**src/rtl/simon_pkg.sv**
```systemverilog
// Shared Simon definitions: player FSM states, default timing and memory geometry.
package simon_pkg;

  typedef enum logic [1:0] {
    StIdle = 2'd0,
    StShow = 2'd1,
    StGap  = 2'd2
  } state_t;

  localparam int unsigned ON_CYCLES_DEF  = 50;
  localparam int unsigned OFF_CYCLES_DEF = 25;
  localparam int unsigned DATA_WIDTH_DEF = 4;
  localparam int unsigned ADDR_WIDTH_DEF = 6;

endpackage

```
**src/rtl/sequence_player_if.sv**
```systemverilog
// Control and memory-read signals of the sequence player.
interface sequence_player_if #(
    parameter int unsigned ADDR_WIDTH = 6,
    parameter int unsigned DATA_WIDTH = 4
) ();

    logic                  start;
    logic                  abort;
    logic [ADDR_WIDTH:0]   length;
    logic [ADDR_WIDTH-1:0] r_addr;
    logic [DATA_WIDTH-1:0] r_data;
    logic [DATA_WIDTH-1:0] leds;
    logic                  busy;
    logic                  done;

    // master is the player itself; slave is the controller/memory side.
    modport master (
        input  start, abort, length, r_data,
        output r_addr, leds, busy, done
    );

    modport slave (
        output start, abort, length, r_data,
        input  r_addr, leds, busy, done
    );

endinterface

```
**src/rtl/phase_timer.sv**
```systemverilog
// Loadable up-counter that wraps to zero at a programmable terminal count.
module phase_timer #(
    parameter int unsigned CNT_WIDTH = 16
) (
    input  logic                 clk,
    input  logic                 rst,
    input  logic                 load,
    input  logic [CNT_WIDTH-1:0] load_val,
    input  logic                 en,
    input  logic [CNT_WIDTH-1:0] term,
    output logic                 tc
);

    logic [CNT_WIDTH-1:0] cnt_q;

    assign tc = (cnt_q == term);

    always_ff @(posedge clk or negedge rst) begin
        if (!rst) begin
            cnt_q <= '0;
        end else if (load) begin
            cnt_q <= load_val;
        end else if (en) begin
            cnt_q <= tc ? '0 : cnt_q + 1'b1;
        end
    end

endmodule

```
**src/rtl/sequence_player.sv**
```systemverilog
// Plays back the stored Simon sequence on the LEDs, one entry per ON/OFF period.
module sequence_player
    import simon_pkg::*;
#(
    parameter int unsigned N_ELEMENTS = 64,
    parameter int unsigned ADDR_WIDTH = ADDR_WIDTH_DEF,
    parameter int unsigned DATA_WIDTH = DATA_WIDTH_DEF,
    parameter int unsigned ON_CYCLES  = ON_CYCLES_DEF,
    parameter int unsigned OFF_CYCLES = OFF_CYCLES_DEF,
    parameter int unsigned CNT_WIDTH  = 16
) (
    input logic               clk,
    input logic               rst,
    sequence_player_if.master bus
);

    localparam logic [ADDR_WIDTH:0]  LenMax  = (ADDR_WIDTH + 1)'(N_ELEMENTS);
    localparam logic [CNT_WIDTH-1:0] OnTerm  = CNT_WIDTH'(ON_CYCLES - 1);
    localparam logic [CNT_WIDTH-1:0] OffTerm = CNT_WIDTH'(OFF_CYCLES - 1);

    state_t                state_q;
    logic [ADDR_WIDTH:0]   idx_q;
    logic [ADDR_WIDTH:0]   len_q;
    logic [DATA_WIDTH-1:0] leds_q;
    logic                  done_q;

    logic [ADDR_WIDTH:0]   len_clamped;
    logic                  active;
    logic                  timer_load;
    logic [CNT_WIDTH-1:0]  timer_term;
    logic                  phase_end;

    always_comb begin
        len_clamped = (bus.length > LenMax) ? LenMax : bus.length;
    end

    assign active     = (state_q != StIdle);
    assign timer_load = !active || bus.abort;
    assign timer_term = (state_q == StShow) ? OnTerm : OffTerm;

    phase_timer #(
        .CNT_WIDTH(CNT_WIDTH)
    ) u_phase_timer (
        .clk      (clk),
        .rst      (rst),
        .load     (timer_load),
        .load_val ('0),
        .en       (active),
        .term     (timer_term),
        .tc       (phase_end)
    );

    always_ff @(posedge clk or negedge rst) begin
        if (!rst) begin
            state_q <= StIdle;
            idx_q   <= '0;
            len_q   <= '0;
            leds_q  <= '0;
            done_q  <= 1'b0;
        end else begin
            done_q <= 1'b0;
            if (active && bus.abort) begin
                // Cancel silently: no completion pulse on abort.
                state_q <= StIdle;
                idx_q   <= '0;
                leds_q  <= '0;
            end else begin
                unique case (state_q)
                    StIdle: begin
                        idx_q  <= '0;
                        leds_q <= '0;
                        if (bus.start && !bus.abort) begin
                            if (len_clamped == '0) begin
                                done_q <= 1'b1;
                            end else begin
                                len_q   <= len_clamped;
                                leds_q  <= bus.r_data;
                                state_q <= StShow;
                            end
                        end
                    end
                    StShow: begin
                        if (phase_end) begin
                            leds_q  <= '0;
                            idx_q   <= idx_q + 1'b1;
                            state_q <= StGap;
                        end
                    end
                    StGap: begin
                        if (phase_end) begin
                            if (idx_q == len_q) begin
                                idx_q   <= '0;
                                done_q  <= 1'b1;
                                state_q <= StIdle;
                            end else begin
                                // r_addr already points at the new idx.
                                leds_q  <= bus.r_data;
                                state_q <= StShow;
                            end
                        end
                    end
                    default: state_q <= StIdle;
                endcase
            end
        end
    end

    assign bus.r_addr = idx_q[ADDR_WIDTH-1:0];
    assign bus.leds   = leds_q;
    assign bus.busy   = active;
    assign bus.done   = done_q;

endmodule

```
**src/flat_wrapper.sv**
```systemverilog
// flat-port wrapper written by rule: the top's interface ports become plain ports
module sequence_player_flat import simon_pkg::*;
#(
    parameter int unsigned N_ELEMENTS = 64,
    parameter int unsigned ADDR_WIDTH = ADDR_WIDTH_DEF,
    parameter int unsigned DATA_WIDTH = DATA_WIDTH_DEF,
    parameter int unsigned ON_CYCLES  = ON_CYCLES_DEF,
    parameter int unsigned OFF_CYCLES = OFF_CYCLES_DEF,
    parameter int unsigned CNT_WIDTH  = 16
)
  (clk, rst, bus_start, bus_abort, bus_length, bus_r_data, bus_r_addr, bus_leds, bus_busy, bus_done);
  sequence_player_if #(.ADDR_WIDTH(ADDR_WIDTH), .DATA_WIDTH(DATA_WIDTH)) bus_i ();
  input logic clk;
  input logic rst;
  input wire logic [$bits(bus_i.start)-1:0] bus_start;
  input wire logic [$bits(bus_i.abort)-1:0] bus_abort;
  input wire logic [$bits(bus_i.length)-1:0] bus_length;
  input wire logic [$bits(bus_i.r_data)-1:0] bus_r_data;
  output wire logic [$bits(bus_i.r_addr)-1:0] bus_r_addr;
  output wire logic [$bits(bus_i.leds)-1:0] bus_leds;
  output wire logic [$bits(bus_i.busy)-1:0] bus_busy;
  output wire logic [$bits(bus_i.done)-1:0] bus_done;
  assign bus_i.start = bus_start;
  assign bus_i.abort = bus_abort;
  assign bus_i.length = bus_length;
  assign bus_i.r_data = bus_r_data;
  assign bus_r_addr = bus_i.r_addr;
  assign bus_leds = bus_i.leds;
  assign bus_busy = bus_i.busy;
  assign bus_done = bus_i.done;
  sequence_player #(.N_ELEMENTS(N_ELEMENTS), .ADDR_WIDTH(ADDR_WIDTH), .DATA_WIDTH(DATA_WIDTH), .ON_CYCLES(ON_CYCLES), .OFF_CYCLES(OFF_CYCLES), .CNT_WIDTH(CNT_WIDTH)) u_core (.clk(clk), .rst(rst), .bus(bus_i));
endmodule
```
**config.mk**
```make
export PLATFORM = ihp-sg13g2
export DESIGN_NAME = sequence_player_flat
export DESIGN_NICKNAME = d
export VERILOG_FILES = /design/src/rtl/simon_pkg.sv /design/src/rtl/sequence_player_if.sv /design/src/rtl/phase_timer.sv /design/src/rtl/sequence_player.sv /design/src/flat_wrapper.sv
export SDC_FILE = /design/constraint.sdc
export NUM_CORES = 1
export LEC_CHECK = 0
export ABC_AREA = 1
export ABC_CLOCK_PERIOD_IN_PS = 1700
export BUFFER_PORTS_ARGS = -buffer_cell sg13g2_buf_2
export CAP_MARGIN = 20
export CELL_PAD_IN_SITES_DETAIL_PLACEMENT = 0
export CELL_PAD_IN_SITES_GLOBAL_PLACEMENT = 1
export CORE_UTILIZATION = 35
export CTS_BUF_LIST = sg13g2_buf_16
export CTS_CLUSTER_DIAMETER = 200
export DETAILED_ROUTE_END_ITERATION = 12
export GPL_TIMING_DRIVEN = 0
export PLACE_DENSITY = 0.69
export SETUP_SLACK_MARGIN = 0.3
export SLEW_MARGIN = 30
export SYNTH_ARGS = -nofsm -noshare
export SYNTH_HDL_FRONTEND = slang
export SYNTH_SLANG_ARGS = --single-unit
```
**constraint.sdc**
```tcl
create_clock -name clk -period 1.7 [get_ports clk]
set_clock_uncertainty 0.05 [all_clocks]
set_input_delay 0.17 -clock clk [delete_from_list [all_inputs] [get_ports clk]]
set_output_delay 0.17 -clock clk [all_outputs]
set_load 0.05 [all_outputs]
```
**ihp-sg13g2_excerpts/config.mk**
```make
# Some lines of ihp-sg13g2/config.mk
# A value set with ?= is a default, which the design's own settings replace.
export DONT_USE_CELLS += \
sg13g2_lgcp_1 \
sg13g2_sighold \
sg13g2_slgcp_1 \
sg13g2_dfrbp_2
export IO_PLACER_V ?= Metal2
export IO_PLACER_H ?= Metal3
export MIN_ROUTING_LAYER    ?= Metal2
export MAX_ROUTING_LAYER    ?= Metal5
```
**ihp-sg13g2_excerpts/tech.lef**
```lef
# Some lines of ihp-sg13g2/lef/sg13g2_tech.lef
LAYER Metal2
  TYPE ROUTING ;
  DIRECTION VERTICAL ;
  PITCH 0.48 ;
  WIDTH 0.20 ;
END Metal2
LAYER Metal3
  TYPE ROUTING ;
  DIRECTION HORIZONTAL ;
  PITCH 0.42 ;
  WIDTH 0.20 ;
END Metal3
LAYER Metal4
  TYPE ROUTING ;
  DIRECTION VERTICAL ;
  PITCH 0.48 ;
  WIDTH 0.20 ;
END Metal4
LAYER Metal5
  TYPE ROUTING ;
  DIRECTION HORIZONTAL ;
  PITCH 0.42 ;
  WIDTH 0.20 ;
END Metal5
# Some lines of ihp-sg13g2/lef/sg13g2_stdcell.lef
SITE CoreSite
  CLASS CORE ;
  SIZE 0.48 BY 3.78 ;
END CoreSite
```
**ihp-sg13g2_excerpts/setRC.tcl**
```tcl
# Some lines of ihp-sg13g2/setRC.tcl
# Resistance in kohm and capacitance in pF, per um of wire. Final timing uses extracted values instead.
set_layer_rc -layer Metal2 -resistance 2.53519E-03 -capacitance 1.69121E-04
set_layer_rc -layer Metal3 -resistance 1.54329E-03 -capacitance 1.82832E-04
set_layer_rc -layer Metal4 -resistance 6.31424E-04 -capacitance 1.66454E-04
set_layer_rc -layer Metal5 -resistance 6.84051E-04 -capacitance 8.57431E-05
set_wire_rc -signal -resistance 2.07259E-03 -capacitance 1.73072E-04
set_wire_rc -clock -resistance 2.48603E-03 -capacitance 1.44812E-04
```
**ihp-sg13g2_excerpts/cells.lib**
```liberty
/* An excerpt, not the whole library; the values are those that the flow read. Cells: for some kinds
   of gate, the type with the most total area after synthesis of the first run. Some cells of the
   worst setup path after layout of the first run are included. Some of that path's arcs have their
   delay table, with only the index points near the path's slews and loads. Further tables are
   examples, with their first few index points only. Other cells, attributes and tables are omitted.
   */
/* ihp-sg13g2/lib/sg13g2_stdcell_typ_1p20V_25C.lib */
library (sg13g2_stdcell_typ_1p20V_25C) {
  delay_model : table_lookup;
  capacitive_load_unit (1,pf);
  leakage_power_unit : "1pW";
  time_unit : "1ns";
  voltage_unit : "1V";
  nom_temperature : 25;
  nom_voltage : 1.2;
  operating_conditions (sg13g2_stdcell_typ_1p20V_25C) {
    process : 1;
    temperature : 25;
    voltage : 1.2;
  }
  lu_table_template (TIMING_DELAY_7x7ds1) {
    variable_1 : input_net_transition;
    variable_2 : total_output_net_capacitance;
  }
  power_lut_template (passive_POWER_7x1ds1) {
    variable_1 : input_transition_time;
  }
  cell (sg13g2_buf_1) {
    area : 7.2576;
    pin (X) {
      direction : "output";
      function : "A";
      timing () {
        related_pin : "A";
        timing_sense : positive_unate;
        timing_type : combinational;
        cell_fall (TIMING_DELAY_7x7ds1) {
          index_1 ("0.0966, 0.174, 0.3294");
          index_2 ("0.001, 0.0234, 0.039");
          values ( \
            "0.0854813, 0.142136, 0.177085", \
            "0.105421, 0.163464, 0.198522", \
            "0.132725, 0.194589, 0.229552" \
          );
        }
      }
    }
    pin (A) {
      direction : "input";
      capacitance : 0.00226339;
      rise_capacitance : 0.00229273;
      fall_capacitance : 0.00223405;
    }
  }
  cell (sg13g2_buf_2) {
    area : 9.072;
    pin (X) {
      direction : "output";
      function : "A";
      timing () {
        related_pin : "A";
        timing_sense : positive_unate;
        timing_type : combinational;
        cell_fall (TIMING_DELAY_7x7ds1) {
          index_1 ("0.0186, 0.0966, 0.174");
          index_2 ("0.001, 0.0468");
          values ( \
            "0.0610477, 0.122568", \
            "0.0973287, 0.160149", \
            "0.121182, 0.185907" \
          );
        }
      }
    }
    pin (A) {
      direction : "input";
      capacitance : 0.00261926;
      rise_capacitance : 0.002663;
      fall_capacitance : 0.00257552;
    }
  }
  cell (sg13g2_dfrbpq_1) {
    area : 48.9888;
    cell_leakage_power : 510.516;
    pin (Q) {
      direction : "output";
      function : "IQ";
    }
    pin (CLK) {
      direction : "input";
      capacitance : 0.00276968;
      rise_capacitance : 0.00296935;
      fall_capacitance : 0.00253673;
      internal_power () {
        rise_power (passive_POWER_7x1ds1) {
          index_1 ("0.0186, 0.0966, 0.174");
          values ( \
            "0.0110468, 0.0106605, 0.0106869" \
          );
        }
      }
    }
    pin (D) {
      direction : "input";
      capacitance : 0.00141962;
      rise_capacitance : 0.00140953;
      fall_capacitance : 0.00142972;
    }
    pin (RESET_B) {
      direction : "input";
      capacitance : 0.00508666;
      rise_capacitance : 0.00509659;
      fall_capacitance : 0.00507838;
    }
    ff (IQ,IQN) {
      clear : "RESET_B'";
      clocked_on : "CLK";
      next_state : "D";
    }
  }
  cell (sg13g2_dfrbpq_2) {
    area : 50.8032;
    pin (Q) {
      direction : "output";
      function : "IQ";
      timing () {
        related_pin : "CLK";
        timing_sense : non_unate;
        timing_type : rising_edge;
        cell_rise (TIMING_DELAY_7x7ds1) {
          index_1 ("0.0186, 0.0966");
          index_2 ("0.001, 0.0468");
          values ( \
            "0.167479, 0.239245", \
            "0.205028, 0.276785" \
          );
        }
      }
    }
    pin (CLK) {
      direction : "input";
      capacitance : 0.00277906;
      rise_capacitance : 0.00297907;
      fall_capacitance : 0.00254571;
    }
    pin (D) {
      direction : "input";
      capacitance : 0.00142328;
      rise_capacitance : 0.00141333;
      fall_capacitance : 0.00143324;
    }
    pin (RESET_B) {
      direction : "input";
      capacitance : 0.00513072;
      rise_capacitance : 0.00514108;
      fall_capacitance : 0.00512209;
    }
    ff (IQ,IQN) {
      clear : "RESET_B'";
      clocked_on : "CLK";
      next_state : "D";
    }
  }
  cell (sg13g2_inv_1) {
    area : 5.4432;
    cell_leakage_power : 63.0032;
    pin (Y) {
      direction : "output";
      function : "!(A)";
    }
    pin (A) {
      direction : "input";
      capacitance : 0.00286745;
      rise_capacitance : 0.0029192;
      fall_capacitance : 0.00281571;
    }
  }
  cell (sg13g2_nand2_1) {
    area : 7.2576;
    cell_leakage_power : 81.2456;
    pin (Y) {
      direction : "output";
      function : "!(A*B)";
    }
    pin (A) {
      direction : "input";
      capacitance : 0.00288593;
      rise_capacitance : 0.00292764;
      fall_capacitance : 0.00284422;
    }
    pin (B) {
      direction : "input";
      capacitance : 0.00297812;
      rise_capacitance : 0.00309603;
      fall_capacitance : 0.0028602;
    }
  }
  cell (sg13g2_nand2_2) {
    area : 10.8864;
    pin (Y) {
      direction : "output";
      function : "!(A*B)";
      timing () {
        related_pin : "B";
        timing_sense : negative_unate;
        timing_type : combinational;
        cell_fall (TIMING_DELAY_7x7ds1) {
          index_1 ("0.0186, 0.0966");
          index_2 ("0.001, 0.0468");
          values ( \
            "0.0335398, 0.133185", \
            "0.0573555, 0.170153" \
          );
        }
      }
    }
    pin (A) {
      direction : "input";
      capacitance : 0.00559162;
      rise_capacitance : 0.00568422;
      fall_capacitance : 0.00549903;
    }
    pin (B) {
      direction : "input";
      capacitance : 0.00571313;
      rise_capacitance : 0.00595231;
      fall_capacitance : 0.00547395;
    }
  }
  cell (sg13g2_nand4_1) {
    area : 10.8864;
    pin (Y) {
      direction : "output";
      function : "!(A*B*C*D)";
      timing () {
        related_pin : "A";
        timing_sense : negative_unate;
        timing_type : combinational;
        cell_fall (TIMING_DELAY_7x7ds1) {
          index_1 ("0.0186, 0.0966, 0.174");
          index_2 ("0.001, 0.0234");
          values ( \
            "0.0571422, 0.23621", \
            "0.0832838, 0.269501", \
            "0.101703, 0.302745" \
          );
        }
      }
    }
    pin (A) {
      direction : "input";
      capacitance : 0.00287103;
      rise_capacitance : 0.00290247;
      fall_capacitance : 0.00283958;
    }
    pin (B) {
      direction : "input";
      capacitance : 0.00301034;
      rise_capacitance : 0.00310698;
      fall_capacitance : 0.00291369;
    }
    pin (C) {
      direction : "input";
      capacitance : 0.00302907;
      rise_capacitance : 0.00313842;
      fall_capacitance : 0.00291972;
    }
    pin (D) {
      direction : "input";
      capacitance : 0.00299934;
      rise_capacitance : 0.00312127;
      fall_capacitance : 0.00287742;
    }
  }
  cell (sg13g2_nor3_2) {
    area : 16.3296;
    pin (Y) {
      direction : "output";
      function : "!(A+B+C)";
      timing () {
        related_pin : "C";
        timing_sense : negative_unate;
        timing_type : combinational;
        cell_rise (TIMING_DELAY_7x7ds1) {
          index_1 ("0.0186, 0.0966");
          index_2 ("0.001, 0.0468, 0.078");
          values ( \
            "0.0462979, 0.253526, 0.390759", \
            "0.0695274, 0.282839, 0.420789" \
          );
        }
      }
    }
    pin (A) {
      direction : "input";
      capacitance : 0.00575969;
      rise_capacitance : 0.00569391;
      fall_capacitance : 0.00582547;
    }
    pin (B) {
      direction : "input";
      capacitance : 0.0057518;
      rise_capacitance : 0.00575015;
      fall_capacitance : 0.00575344;
    }
    pin (C) {
      direction : "input";
      capacitance : 0.00557185;
      rise_capacitance : 0.00574315;
      fall_capacitance : 0.00540054;
    }
  }
}
```
Word level (Yosys, flattened, before mapping)
Cells that the tools add are included.
{"block": "word_totals", "regBits": 37, "input_bits": 15, "output_inout_bits": 12, "word_cells": 65}
{"block": "op_classes", "add_sub_neg": 2, "n_lt_le_gt_ge": 1, "eq_ne": 10, "n_mux": 30, "bitwise_logic": 2, "n_reduce_logical": 14}
{"op": "$mux 16", "count": 3}
{"op": "$mux 7", "count": 5}
{"op": "$mux 4", "count": 6}
{"op": "$pmux 7 s3", "count": 1}
{"op": "$add 16x1->16 const B", "count": 1}
{"op": "$eq 16x16->1", "count": 1}
{"op": "$reduce_and 4->1", "count": 4}
{"op": "$pmux 4 s3", "count": 1}
{"op": "$mux 2", "count": 5}
{"op": "$ne 3x2->1 const B", "count": 3}
{"op": "$add 7x1->7 const B", "count": 1}
{"op": "$eq 7x7->1", "count": 1}
{"op": "$gt 7x7->1 const B", "count": 1}
{"op": "$logic_not 7->1", "count": 1}
{"op": "$mux 1", "count": 6}
{"op": "$mux 6", "count": 1}
{"op": "$ne 3x1->1 const B", "count": 2}
{"op": "$pmux 2 s3", "count": 1}
{"op": "$reduce_bool 2->1", "count": 2}
{"op": "$reduce_bool 4->1", "count": 1}
{"op": "$ne 3x3->1 const B", "count": 1}
{"op": "$eq 2x1->1 const B", "count": 1}
{"op": "$eq 2x2->1 const B", "count": 1}
{"op": "$logic_and 1x1->1", "count": 2}
{"op": "other kinds (5)", "count": 7}

Logic depth before layout (Yosys ltp)
Gate-level depths: netlist of the first run.
{"block": "depth", "depth_word": 7, "ltp_mapped": 14, "depth_no_buf": 13}

Modules after synthesis
From an unflattened synthesis of the first run, not the netlist that was laid out.
{"block": "unflattened", "cells_unflattened": 315, "hier_area_um2": 4299.6}
{"module": "sequence_player", "n_inst": 1, "cells_each": 169, "area_each_um2": 2304.3, "seq_area_each_um2": 1028.8}
{"module": "phase_timer", "n_inst": 1, "cells_each": 146, "area_each_um2": 1995.3, "seq_area_each_um2": 783.8}

Worst setup path before layout of the first run
Ideal clock, no wire load.
{"block": "synth_path", "kind": "register to register", "start": "reg u_core.u_phase_timer.cnt_q[0]", "end": "reg u_core.u_phase_timer.cnt_q[15]", "setup_time_ns": 0.119, "t_arrival_ns": 1.210, "required_ns": 1.531, "path_slack_ns": 0.321, "stages_incl_launch_ff": 10, "path_buffers": 0, "synth_period_minus_slack_ns": 1.379, "path_cell_list": "dfrbpq_1 -> nand2_2 -> nor3_2 -> nand4_1 -> nor3_2 -> nand4_1 -> nor3_2 -> nand2_2 -> nand2b_2 -> nor2b_2"}
{"block": "synth_between", "elab_chain_len": 4, "word_cells_on_any_way": 5, "cone_classes": "add/sub (1); eq/ne (1); mux (3)"}
{"element": "start, declared", "line": "phase_timer.sv:14", "text": "logic [CNT_WIDTH-1:0] cnt_q;"}
{"element": "start signal, assigned", "line": "phase_timer.sv:22", "text": "cnt_q <= load_val;"}
{"element": "start signal, assigned", "line": "phase_timer.sv:24", "text": "cnt_q <= tc ? '0 : cnt_q + 1'b1;"}
{"element": "$add 16x1->16 / $eq 16x16->1 (equally long branches)", "line": "phase_timer.sv:24, phase_timer.sv:16"}
{"element": "$mux 16 *", "line": "phase_timer.sv:24"}
{"element": "$mux 16 *", "line": "phase_timer.sv:23", "text": "end else if (en) begin"}
{"element": "$mux 16 *", "line": "phase_timer.sv:21", "text": "end else if (load) begin"}
Every way passes the cells marked *; elsewhere a longest branch is shown, timed or not. The select of a mux whose other input is x is not followed.
A chain may end at the register's enable or synchronous reset.

Final worst setup path of the first run
{"block": "layout_path", "start": "reg u_core.u_phase_timer.cnt_q[0]", "end": "reg u_core.u_phase_timer.cnt_q[12]"}
Same word-level chain as after synthesis.

The excerpt's cells in the synthesized netlist of the first run
{"cell": "dfrbpq_1", "count": 37, "total_area_um2": 1812.6}
{"cell": "inv_1", "count": 43, "total_area_um2": 234.1}
{"cell": "nand2_1", "count": 29, "total_area_um2": 210.5}
{"cell": "nand4_1", "count": 7, "total_area_um2": 76.2}
{"cell": "buf_1", "count": 7, "total_area_um2": 50.8}
{"cell": "nor3_2", "count": 3, "total_area_um2": 49.0}
{"cell": "nand2_2", "count": 2, "total_area_um2": 21.8}
{"cell": "buf_2", "count": 1, "total_area_um2": 9.1}
{"cell": "other types (16)", "count": 105, "total_area_um2": 961.5}
{"cell": "all cells", "count": 234, "total_area_um2": 3425.4}

Worst setup path after layout of the first run, arc by arc
Extracted parasitics: loads include the wires, and delays are computed at the effective capacitance, not at the whole load.
{"block": "layout_launch", "kind": "register to register", "launch_clock_arrival_ns": 0.1567}
{"cell": "dfrbpq_2", "pins": "CLK -> Q", "edges": "rise -> rise", "input_wire_delay_ns": 0.0000, "input_slew_ns": 0.0209, "fanout": 2, "output_load_pF": 0.0120, "arc_delay_ns": 0.1858, "t_out_ns": 0.3426}
{"cell": "nand2_2", "pins": "B -> Y", "edges": "rise -> fall", "input_wire_delay_ns": 0.0001, "input_slew_ns": 0.0382, "fanout": 3, "output_load_pF": 0.0140, "arc_delay_ns": 0.0688, "t_out_ns": 0.4115}
{"cell": "nor3_2", "pins": "C -> Y", "edges": "fall -> rise", "input_wire_delay_ns": 0.0001, "input_slew_ns": 0.0543, "fanout": 2, "output_load_pF": 0.0073, "arc_delay_ns": 0.0858, "t_out_ns": 0.4975}
{"cell": "nand4_1", "pins": "A -> Y", "edges": "rise -> fall", "input_wire_delay_ns": 0.0001, "input_slew_ns": 0.0847, "fanout": 1, "output_load_pF": 0.0037, "arc_delay_ns": 0.1013, "t_out_ns": 0.5989}
{"cell": "buf_2", "pins": "A -> X", "edges": "fall -> fall", "input_wire_delay_ns": 0.0000, "input_slew_ns": 0.0858, "fanout": 2, "output_load_pF": 0.0139, "arc_delay_ns": 0.1098, "t_out_ns": 0.7087}
{"cell": "nor3_2", "pins": "C -> Y", "edges": "fall -> rise", "input_wire_delay_ns": 0.0002, "input_slew_ns": 0.0351, "fanout": 2, "output_load_pF": 0.0114, "arc_delay_ns": 0.0986, "t_out_ns": 0.8076}
{"cell": "nand4_1", "pins": "A -> Y", "edges": "rise -> fall", "input_wire_delay_ns": 0.0002, "input_slew_ns": 0.1056, "fanout": 2, "output_load_pF": 0.0107, "arc_delay_ns": 0.1668, "t_out_ns": 0.9746}
{"cell": "buf_1", "pins": "A -> X", "edges": "fall -> fall", "input_wire_delay_ns": 0.0001, "input_slew_ns": 0.1550, "fanout": 1, "output_load_pF": 0.0032, "arc_delay_ns": 0.1061, "t_out_ns": 1.0807}
{"cell": "buf_2", "pins": "A -> X", "edges": "fall -> fall", "input_wire_delay_ns": 0.0000, "input_slew_ns": 0.0252, "fanout": 2, "output_load_pF": 0.0131, "arc_delay_ns": 0.0804, "t_out_ns": 1.1611}
{"cell": "nor2_2", "pins": "A -> Y", "edges": "fall -> rise", "input_wire_delay_ns": 0.0001, "input_slew_ns": 0.0323, "fanout": 2, "output_load_pF": 0.0116, "arc_delay_ns": 0.0755, "t_out_ns": 1.2367}
{"cell": "buf_1", "pins": "A -> X", "edges": "rise -> rise", "input_wire_delay_ns": 0.0001, "input_slew_ns": 0.0683, "fanout": 1, "output_load_pF": 0.0069, "arc_delay_ns": 0.0882, "t_out_ns": 1.3250}
{"cell": "nor3_2", "pins": "C -> Y", "edges": "rise -> fall", "input_wire_delay_ns": 0.0000, "input_slew_ns": 0.0384, "fanout": 1, "output_load_pF": 0.0022, "arc_delay_ns": 0.0289, "t_out_ns": 1.3540}
{"block": "layout_path_end", "t_arrival_ns": 1.3540, "required_ns": 1.6860, "path_slack_ns": 0.3320}

==> results_dict.tcl, run 1 <==
set metrics [dict create \
    cts_tree "built" \
    final_antenna_net_count 0 \
    antenna_found_initial 0 \
    finish.instance_area_um2 4534 \
    root_buffer "buf_16" \
    internal_power_mw 2.420 \
    drv_fanout 0 \
    sw_frac_of_total 0.2347 \
    cp_num_buf_inv 4 \
    p_leak_nw 318.1 \
    fillers 582 \
    cp_common_cell "nor3_2" \
    layout.nets 321 \
    cts_buffer_depth 2 \
    ys_seq_area_frac 0.5292 \
    antennaDiodeCount 0 \
    yosysUniqueCellTypes 24 \
    r2r_end "u_core.u_phase_timer.cnt_q[12]$_DFF_PN0_" \
    required_ps 1690 \
    end_kind "register" \
    power_density_nw_per_um2 697.5 \
    clkPwrFrac 0.337 \
    combPwrFrac 0.207 \
    ctsHtreeMaxLevel 3 \
    fmax_ghz 0.7310 \
    vias_per_cell 5.554 \
    yosysWarnings 1 \
    finalCriticalPeriod_ps 1368 \
    syn_area_per_cell_um2 14.64 \
    ios 27 \
    grt_pass1_vias 1724 \
    gr-usage-metal2 0.1217 \
    overflow 0 \
    vias 1705 \
    start_util 0.3684 \
    stdcell_count 307 \
    crit_family "simple AND/OR/NAND/NOR gates" \
    path_max_fanout 3 \
    clk_latency_ps 160 \
    hp-class "input pin to register" \
    hold-path-cell-count 3 \
    holdWs_ps 133.0 \
    grt_max_degree 9 \
    synth.cell_area_um2 3426 \
    min_to "u_core.bus.leds[3]$_DFFE_PN0P_" \
    cts_inserted_buffers 9 \
    grt_pass1_wl_mm 10.20 \
    worst_slew_pin_slew_ps 236.3 \
    slew_headroom 0.9057 \
    cp_slowest_cell "dfrbpq_2" \
    ys_ff_latch 37 \
    gr-usage-metal3 0.08891 \
    syn_inst 234 \
    drtIter0Drc 34 \
    dieArea_um2 17940 \
    hp-start "bus_r_data[3]" \
    grt_util_metal4 0 \
    tns_ps 0 \
    drc_errors 0 \
    cp_cell_sequence "nand2_2 -> nor3_2 -> nand4_1 -> buf_2 -> nor3_2 -> nand4_1 -> buf_1 -> buf_2 -> nor2_2 -> buf_1 -> nor3_2" \
    die_w_um 133.9 \
    outcome "finished, final reports clean" \
    r2r_cells 11 \
    rr_startpoint "u_core.u_phase_timer.cnt_q[0]$_DFF_PN0_" \
    setup_viol 0 \
    crit_arrival_ps 1350 \
    crit_type "register to register" \
    rsz0062_at_grt "yes" \
    core_area_um2 9299 \
    cts.sinks 37 \
    fin_crit_sh 0.8047 \
    gp_congestion 0.5108 \
    place.detailed.hpwl_mm 4.600 \
    portBuffers 26 \
    die_h_um 133.9 \
    cts.clk_slew.worst_paths_ps 20 \
    dpl.cell_count 268 \
    syn_nets 249 \
    area_growth_pct 32.36 \
    slowest_delay_ps 190 \
    p_total_mw 3.163 \
    maxSlewViolCount 0 \
    switchingPower_uw 742.1 \
    drive_above_1_share 0.2606 \
    placed_cell_area_um2 3720 \
    ir_drop_mv 6.632 \
    tap-cell-count 0 \
    synthFlopType "dfrbpq_1" \
    grt_usage 0.05177 \
    routed_wl_mm 6.422 \
    finalHoldViolations 0 \
    reg2reg_slack_ps 330 \
    drt-wirelength-per-cell_um 20.92 \
    busiest_layer "Metal2" \
    seq_power_share 0.456 \
    cp-start-kind "register" \
    drtPass1Iterations 4 \
    drv_cap 0 \
    rows 25 \
]
flip-flops by register name (all words and copies together) (netlist names):
signal,cells
u_core.bus.done,1
u_core.len_q,7
u_core.idx_q,7
u_core.u_phase_timer.cnt_q,16
u_core.bus.leds,4
u_core.state_q,2
repair_timing:
item	4_1_cts	5_1_grt
endpoints found under the setup margin	15	22
gates resized for setup	13	28
pin swaps	8	16
setup buffers	13	14
hold buffers	0	0
gates cloned	0	0
final cells by class:
class | instances | area, um^2 | area share
sequential | 37 | 1823 | 0.4022
multi-input combinational | 146 | 1406 | 0.3101
clock inverter | 3 | 16.33 | 0.003601
clock buffer | 9 | 408.2 | 0.09004
inverter | 43 | 252.2 | 0.05562
buffer | 8 | 76.20 | 0.01681
timing repair buffer | 61 | 551.6 | 0.1216
cells by family after synthesis:
group,synth area share
AOI/OAI and AO/OA,0.09636
and+or+nand+nor,0.2675
DFF,0.5292
buffers and inverters,0.08581
xor gates and xnor gates,0.02119
per-stage QoR:
step	setup slack, ps	util
after global placement	112.6	0.3938
after detailed placement	74.05	0.4000
after floorplan	320.9	-
after CTS	248.4	0.4615
after global routing	217.6	0.4876
final	332.0	0.4876
per-layer routing:
layer | vias to the layer above | wire [um]
Metal5 | - | 0
Metal4 | 0 | 54
Metal3 | 8 | 3022
Metal2 | 764 | 3345
Metal1 | 933 | -
worst max path at each step:
stage / start / endpoint / cells after the start / slack, ps
3_3_place_gp: u_core.u_phase_timer.cnt_q[0]$_DFF_PN0_ / u_core.u_phase_timer.cnt_q[15]$_DFF_PN0_ / 9 / 110
2_1_floorplan: u_core.u_phase_timer.cnt_q[0]$_DFF_PN0_ / u_core.u_phase_timer.cnt_q[15]$_DFF_PN0_ / 9 / 320
6_report: u_core.u_phase_timer.cnt_q[0]$_DFF_PN0_ / u_core.u_phase_timer.cnt_q[12]$_DFF_PN0_ / 11 / 330
3_5_place_dp: u_core.idx_q[0]$_DFFE_PN0P_ / u_core.idx_q[6]$_DFFE_PN0P_ / 11 / 70
5_1_grt: u_core.u_phase_timer.cnt_q[1]$_DFF_PN0_ / u_core.u_phase_timer.cnt_q[15]$_DFF_PN0_ / 10 / 220
4_1_cts: u_core.u_phase_timer.cnt_q[1]$_DFF_PN0_ / u_core.u_phase_timer.cnt_q[15]$_DFF_PN0_ / 9 / 250
cell usage in the layout (no fill, tap or decap), types with 2 or more instances in the layout:
cell / count
nand2b_2: 2
nor2b_1: 2
nor3_1: 12
xnor2_1: 4
dfrbpq_1: 31
a21oi_1: 11
nor3_2: 8
nand2_2: 4
nor2_2: 6
dfrbpq_2: 6
nand2_1: 27
o21ai_1: 18
a22oi_1: 4
inv_1: 38
buf_16: 10
nand3_1: 8
nand3b_1: 2
nor2_1: 23
nor4_1: 2
inv_2: 7
buf_2: 31
buf_1: 35
nand4_1: 7
buf_8: 2
cells in the mapped netlist (all sizes together) (2+ instances only):
master | instances | share of area
nand2b | 2 | 0.0069
nand2 | 31 | 0.068
nor2 | 29 | 0.061
a21oi | 12 | 0.032
nand3b | 2 | 0.0074
xnor2 | 4 | 0.017
buf | 8 | 0.017
o21ai | 18 | 0.048
nand4 | 7 | 0.022
nor3 | 20 | 0.059
nand3 | 8 | 0.021
nor2b | 3 | 0.0090
a22oi | 4 | 0.013
dfrbpq | 37 | 0.53
inv | 43 | 0.068
nor4 | 3 | 0.0095
worst min-delay path, stage by stage:
cell,delay (ps)
buf_2,60
nand3_1,40
o21ai_1,40
power groups by stage:
| stage | clock network [mW] | registers (mW) | logic [mW] |
|---|---|---|---|
| floorplan | 0 | 1.47 | 0.316 |
| global placement | 0 | 1.44 | 0.494 |
| detailed placement | 0 | 1.44 | 0.503 |
| CTS | 1.08 | 1.44 | 0.545 |
| global route | 1.12 | 1.45 | 0.727 |
| finish | 1.06 | 1.44 | 0.656 |
Note: power is estimated with default switching activity, not from simulation.
==> inputs of run 2 (changes only) <==
- ABC_CLOCK_PERIOD_IN_PS: 1700 -> 1400
- clock period: 1.7 -> 1.4 ns (I/O delays scaled with it)
==> results_dict.tcl, run 2 (synthesis gave the netlist of run 1 again) <==
set metrics [dict create \
    drv_fanout 0 \
    routed_wl_mm 7.062 \
    required_ps 1380 \
    grt_pass1_vias 1819 \
    core_area_um2 9299 \
    ios 27 \
    end_kind "register" \
    cp-start-kind "register" \
    tap-cell-count 0 \
    dp_slack_ps -168.7 \
    cts_inserted_buffers 9 \
    drtIter0Drc 92 \
    start_util 0.3684 \
    ctsHtreeMaxLevel 3 \
    drtPass1Iterations 4 \
    drv_cap 0 \
    tns_ps -41.21 \
    violations "negative setup slack" \
    wl_metal4_um 184 \
    overflow 0 \
    layout.nets 351 \
    fin_ws_ps -14.95 \
    path_max_fanout 2 \
    drc_errors 0 \
    cts_tree "built" \
    grt_max_degree 9 \
    antenna_found_initial 0 \
    area_growth_pct 41.74 \
    finalCriticalPeriod_ps 1415 \
    vias 1825 \
    reg2reg_slack_ps -10 \
    crit_type "register to register" \
    fin_crit_sh 1.011 \
    hp-class "input pin to register" \
    fmax_ghz 0.7067 \
    place.detailed.hpwl_mm 4.570 \
    rows 25 \
    largest_register_ffs 16 \
    grt_pass1_wl_mm 10.63 \
    power_density_nw_per_um2 814.7 \
    root_buffer "buf_16" \
    grt_usage 0.05376 \
    cts_buffer_depth 2 \
    gp_congestion 0.5123 \
    cts.clk_slew.worst_paths_ps 20 \
    die_w_um 133.9 \
    layout_common_cells "buf_1 (57), inv_1 (37), buf_2 (37)" \
    rsz0062_at_grt "yes" \
    p_leak_nw 306.7 \
    layout_commonest_cell "buf_1" \
    finalHoldViolations 0 \
    die_h_um 133.9 \
    drive_above_1_share 0.3021 \
    final_antenna_net_count 0 \
    clk_latency_ps 160 \
    dr_wl_metal3_mm 3.253 \
    dieArea_um2 17940 \
    portBuffers 26 \
    regMostFlops "u_core.u_phase_timer.cnt_q" \
    reg.largest.list "u_core.u_phase_timer.cnt_q: 16 flops, u_core.idx_q: 7 flops, u_core.len_q: 7 flops" \
    vias_per_cell 5.352 \
    maxSlewViolCount 0 \
    outcome "complete, but fails checks" \
    final_util 0.5221 \
    antennaDiodeCount 0 \
    slew_headroom 0.8970 \
    cts.sinks 37 \
    setup_viol 4 \
    worst_slew_pin_slew_ps 258.2 \
    drt-wirelength-per-cell_um 20.71 \
    crit_arrival_ps 1390 \
    metal2Wirelength_mm 3.624 \
    ir_drop_mv 11.35 \
    fillers 543 \
]
[run 2: cell types whose count changed in the layout (fill, tap and decap cells not counted), sizes merged]
cell  previous run  this run
buf             78       108
inv             46        50
[run 2: power by group]
part	switching [mW]	internal, mW	total [mW]
logic	0.521	0.361	0.882
registers	0.0679	1.68	1.75
clock network	0.379	0.947	1.33
[run 2: final timing paths]
path                                                         start  depth (start not counted)                                       to
setup / recovery           u_core.u_phase_timer.cnt_q[0]$_DFF_PN0_                         16  u_core.u_phase_timer.cnt_q[3]$_DFF_PN0_
min in group asynchronous                                      rst                          2  u_core.u_phase_timer.cnt_q[1]$_DFF_PN0_
hold reg to reg                     u_core.bus.leds[0]$_DFFE_PN0P_                          2           u_core.bus.leds[0]$_DFFE_PN0P_
max in group asynchronous                                      rst                          4              u_core.idx_q[3]$_DFFE_PN0P_
setup reg to reg           u_core.u_phase_timer.cnt_q[0]$_DFF_PN0_                         16  u_core.u_phase_timer.cnt_q[3]$_DFF_PN0_
hold / removal                                       bus_r_data[0]                          3           u_core.bus.leds[0]$_DFFE_PN0P_
[run 2: per-stage QoR]
stage	std cells	area (um^2)	hold WS, ps	power (mW)
floorplan	234	3462	169.0	2.210
global placement	260	3698	229.2	2.390
detailed placement	268	3756	234.4	2.410
CTS	325	4630	86.69	3.875
global route	341	4855	102.6	4.100
finish	341	4855	102.0	3.955
[run 2: metal layers]
metal / track usage / part of all wire
Metal2: 0.1298 / 0.51
Metal3: 0.08831 / 0.46
Metal4: 0.001839 / 0.026
Metal5: 0 / 0
[run 2: final cells by class]
class	instances	area (um^2)	area share
Inverter	43	272.2	0.05605
Multi-Input combinational cell	146	1444	0.2975
Buffer	8	76.20	0.01570
Clock inverter	7	38.10	0.007848
Clock buffer	9	408.2	0.08408
Sequential cell	37	1825	0.3759
Timing Repair Buffer	91	791.1	0.1629
[run 2: critical path: stages, from the launching register on]
cell	delay (ps)
dfrbpq_2	190
nand2_2	60
buf_1	70
buf_1	60
buf_1	60
buf_1	60
buf_1	70
buf_1	70
buf_1	70
buf_1	70
buf_1	60
buf_1	60
buf_2	80
buf_8	80
nor2_2	50
nor2_1	40
nor3_1	70
[run 2: timing repair]
action | CTS | global route
setup buffers | 41 | 16
hold buffers | 0 | 0
pin swaps | 16 | 21
gates resized for setup | 32 | 26
setup endpoints to repair | 32 | 32
==> inputs of run 3 (changes only) <==
--- a/constraint.sdc
+++ b/constraint.sdc
@@ -4,2 +4,2 @@
 set_output_delay 0.14 -clock clk [all_outputs]
-set_load 0.05 [all_outputs]
+set_load 0.1 [all_outputs]
==> results_dict.tcl, run 3 (synthesis gave the netlist of run 1 again) <==
set metrics [dict create \
    reg.largest.list "u_core.u_phase_timer.cnt_q: 16 flops, u_core.idx_q: 7 flops, u_core.len_q: 7 flops" \
    ir_drop_mv 5.787 \
    drv_fanout 0 \
    p_leak_nw 306.6 \
    cts_tree "built" \
    largest_register_ffs 16 \
    regMostFlops "u_core.u_phase_timer.cnt_q" \
    slowest_delay_ps 190 \
    start_util 0.3684 \
    fillers 554 \
    routed_wl_mm 7.020 \
    fin_ws_ps -106.7 \
    p_total_mw 4.004 \
    die_h_um 133.9 \
    power_density_nw_per_um2 831.2 \
    drtIter0Drc 81 \
    crit_type "register to register" \
    cts.sinks 37 \
    multi_input_area_um2 1455 \
    antennaDiodeCount 0 \
    grt_pass1_vias 1806 \
    required_ps 1390 \
    final_antenna_net_count 0 \
    cp_common_cell "buf_1" \
    core_area_um2 9299 \
    crit_arrival_ps 1490 \
    grt_usage 0.05336 \
    layout_common_cells "buf_1 (50), buf_2 (39), inv_1 (35)" \
    rows 25 \
    finish.instance_area_um2 4817 \
    grt_pass1_wl_mm 10.56 \
    grt_max_degree 9 \
    seqCellArea_um2 1831 \
    drtPass1Iterations 4 \
    finalHoldViolations 0 \
    outcome "complete, but fails checks" \
    worst_slew_pin_slew_ps 247.0 \
    cp_slowest_cell "dfrbpq_2" \
    place.detailed.hpwl_mm 4.533 \
    hp-class "input pin to register" \
    root_buffer "buf_16" \
    cts_inserted_buffers 9 \
    drt-wirelength-per-cell_um 20.96 \
    fmax_ghz 0.6637 \
    overflow 0 \
    drive_above_1_share 0.3373 \
    area_growth_pct 40.62 \
    final_util 0.5180 \
    layout.nets 345 \
    cts_buffer_depth 2 \
    slew_headroom 0.9015 \
    finalCriticalPeriod_ps 1507 \
    layout_commonest_cell "buf_1" \
    holdBufCountCts 0 \
    vias 1789 \
    antenna_found_initial 0 \
    rsz0062_at_grt "yes" \
    path_max_fanout 2 \
    placed_cell_area_um2 3759 \
    ios 27 \
    end_kind "register" \
    violations "negative setup slack" \
    clk_latency_ps 160 \
    cts.clk_slew.worst_paths_ps 20 \
    tap-cell-count 0 \
    gp_congestion 0.5099 \
    cp_cell_sequence "nand2_2 -> buf_1 -> buf_1 -> buf_1 -> buf_1 -> buf_1 -> buf_1 -> buf_1 -> buf_1 -> buf_1 -> buf_1 -> buf_1 -> buf_2 -> buf_8 -> nor2_2 -> nor2_2 -> nor3_2" \
    drc_errors 0 \
    vias_per_cell 5.340 \
    fin_crit_sh 1.076 \
    die_w_um 133.9 \
    ctsHtreeMaxLevel 3 \
    cp-start-kind "register" \
    holdWs_ps 98.87 \
    drv_cap 0 \
    dieArea_um2 17940 \
    maxSlewViolCount 0 \
    setup_viol 4 \
    portBuffers 26 \
]
## run 3: cell types whose count changed in the layout (fill, tap and decap cells not counted), sizes merged
cell  delta
buf      -6
## run 3: worst max-delay path, delay by kind of cell, from the launching register on
family | cells | cell delay (ps)
buf+inv | 13 | 900
simple gates | 4 | 240
flops | 1 | 190
## run 3: path summary, 6_finish.rpt
check / startpoint / end / slack, ps / cells after the start
setup / recovery: u_core.u_phase_timer.cnt_q[1]$_DFF_PN0_ / u_core.u_phase_timer.cnt_q[3]$_DFF_PN0_ / -110 / 17
hold / removal: bus_r_data[0] / u_core.bus.leds[0]$_DFFE_PN0P_ / 100 / 3
setup reg to reg: u_core.u_phase_timer.cnt_q[1]$_DFF_PN0_ / u_core.u_phase_timer.cnt_q[3]$_DFF_PN0_ / -110 / 17
hold reg to reg: u_core.bus.leds[3]$_DFFE_PN0P_ / u_core.bus.leds[3]$_DFFE_PN0P_ / 240 / 2
max in group asynchronous: rst / u_core.len_q[3]$_DFFE_PN0P_ / 450 / 4
min in group asynchronous: rst / u_core.idx_q[1]$_DFFE_PN0P_ / 270 / 2
## run 3: through the flow
step | std cells | worst slack (ps) | TNS [ps]
6_report | 335 | -106.7 | -268.9
5_1_grt | 335 | -169.3 | -950.4
4_1_cts | 319 | -34.13 | -84.45
3_5_place_dp | 268 | -177.4 | -1006
3_3_place_gp | 260 | -159.7 | -348.5
2_1_floorplan | 234 | 43.40 | 0
## run 3: cell type report
type,instances,share of cell area
Sequential cell,37,0.3800
Multi-Input combinational cell,146,0.3021
Timing Repair Buffer,85,0.1507
Clock buffer,9,0.08475
Inverter,43,0.05876
Buffer,8,0.01582
Clock inverter,7,0.007910
## run 3: power by group
part	internal [mW]	switching, mW	total (mW)
logic	0.310	0.617	0.926
clock network	0.947	0.381	1.33
registers	1.68	0.0684	1.75
total	2.94	1.07	4.00
## run 3: what timing repair did
action	4_1_cts	5_1_grt
setup buffers	35	16
hold endpoints to repair	0	0
endpoints found under the setup margin	28	37
gates resized for setup	25	40
pin swaps	12	24
## run 3: routing by layer
metal | vias to the layer above | global-route usage | wire length (um) | part of all wire
Metal4 | 0 | 0.001839 | 153 | 0.022
Metal5 | - | 0 | 0 | 0
Metal2 | 773 | 0.1290 | 3687 | 0.53
Metal3 | 35 | 0.08751 | 3179 | 0.45
Metal1 | 981 | - | - | -
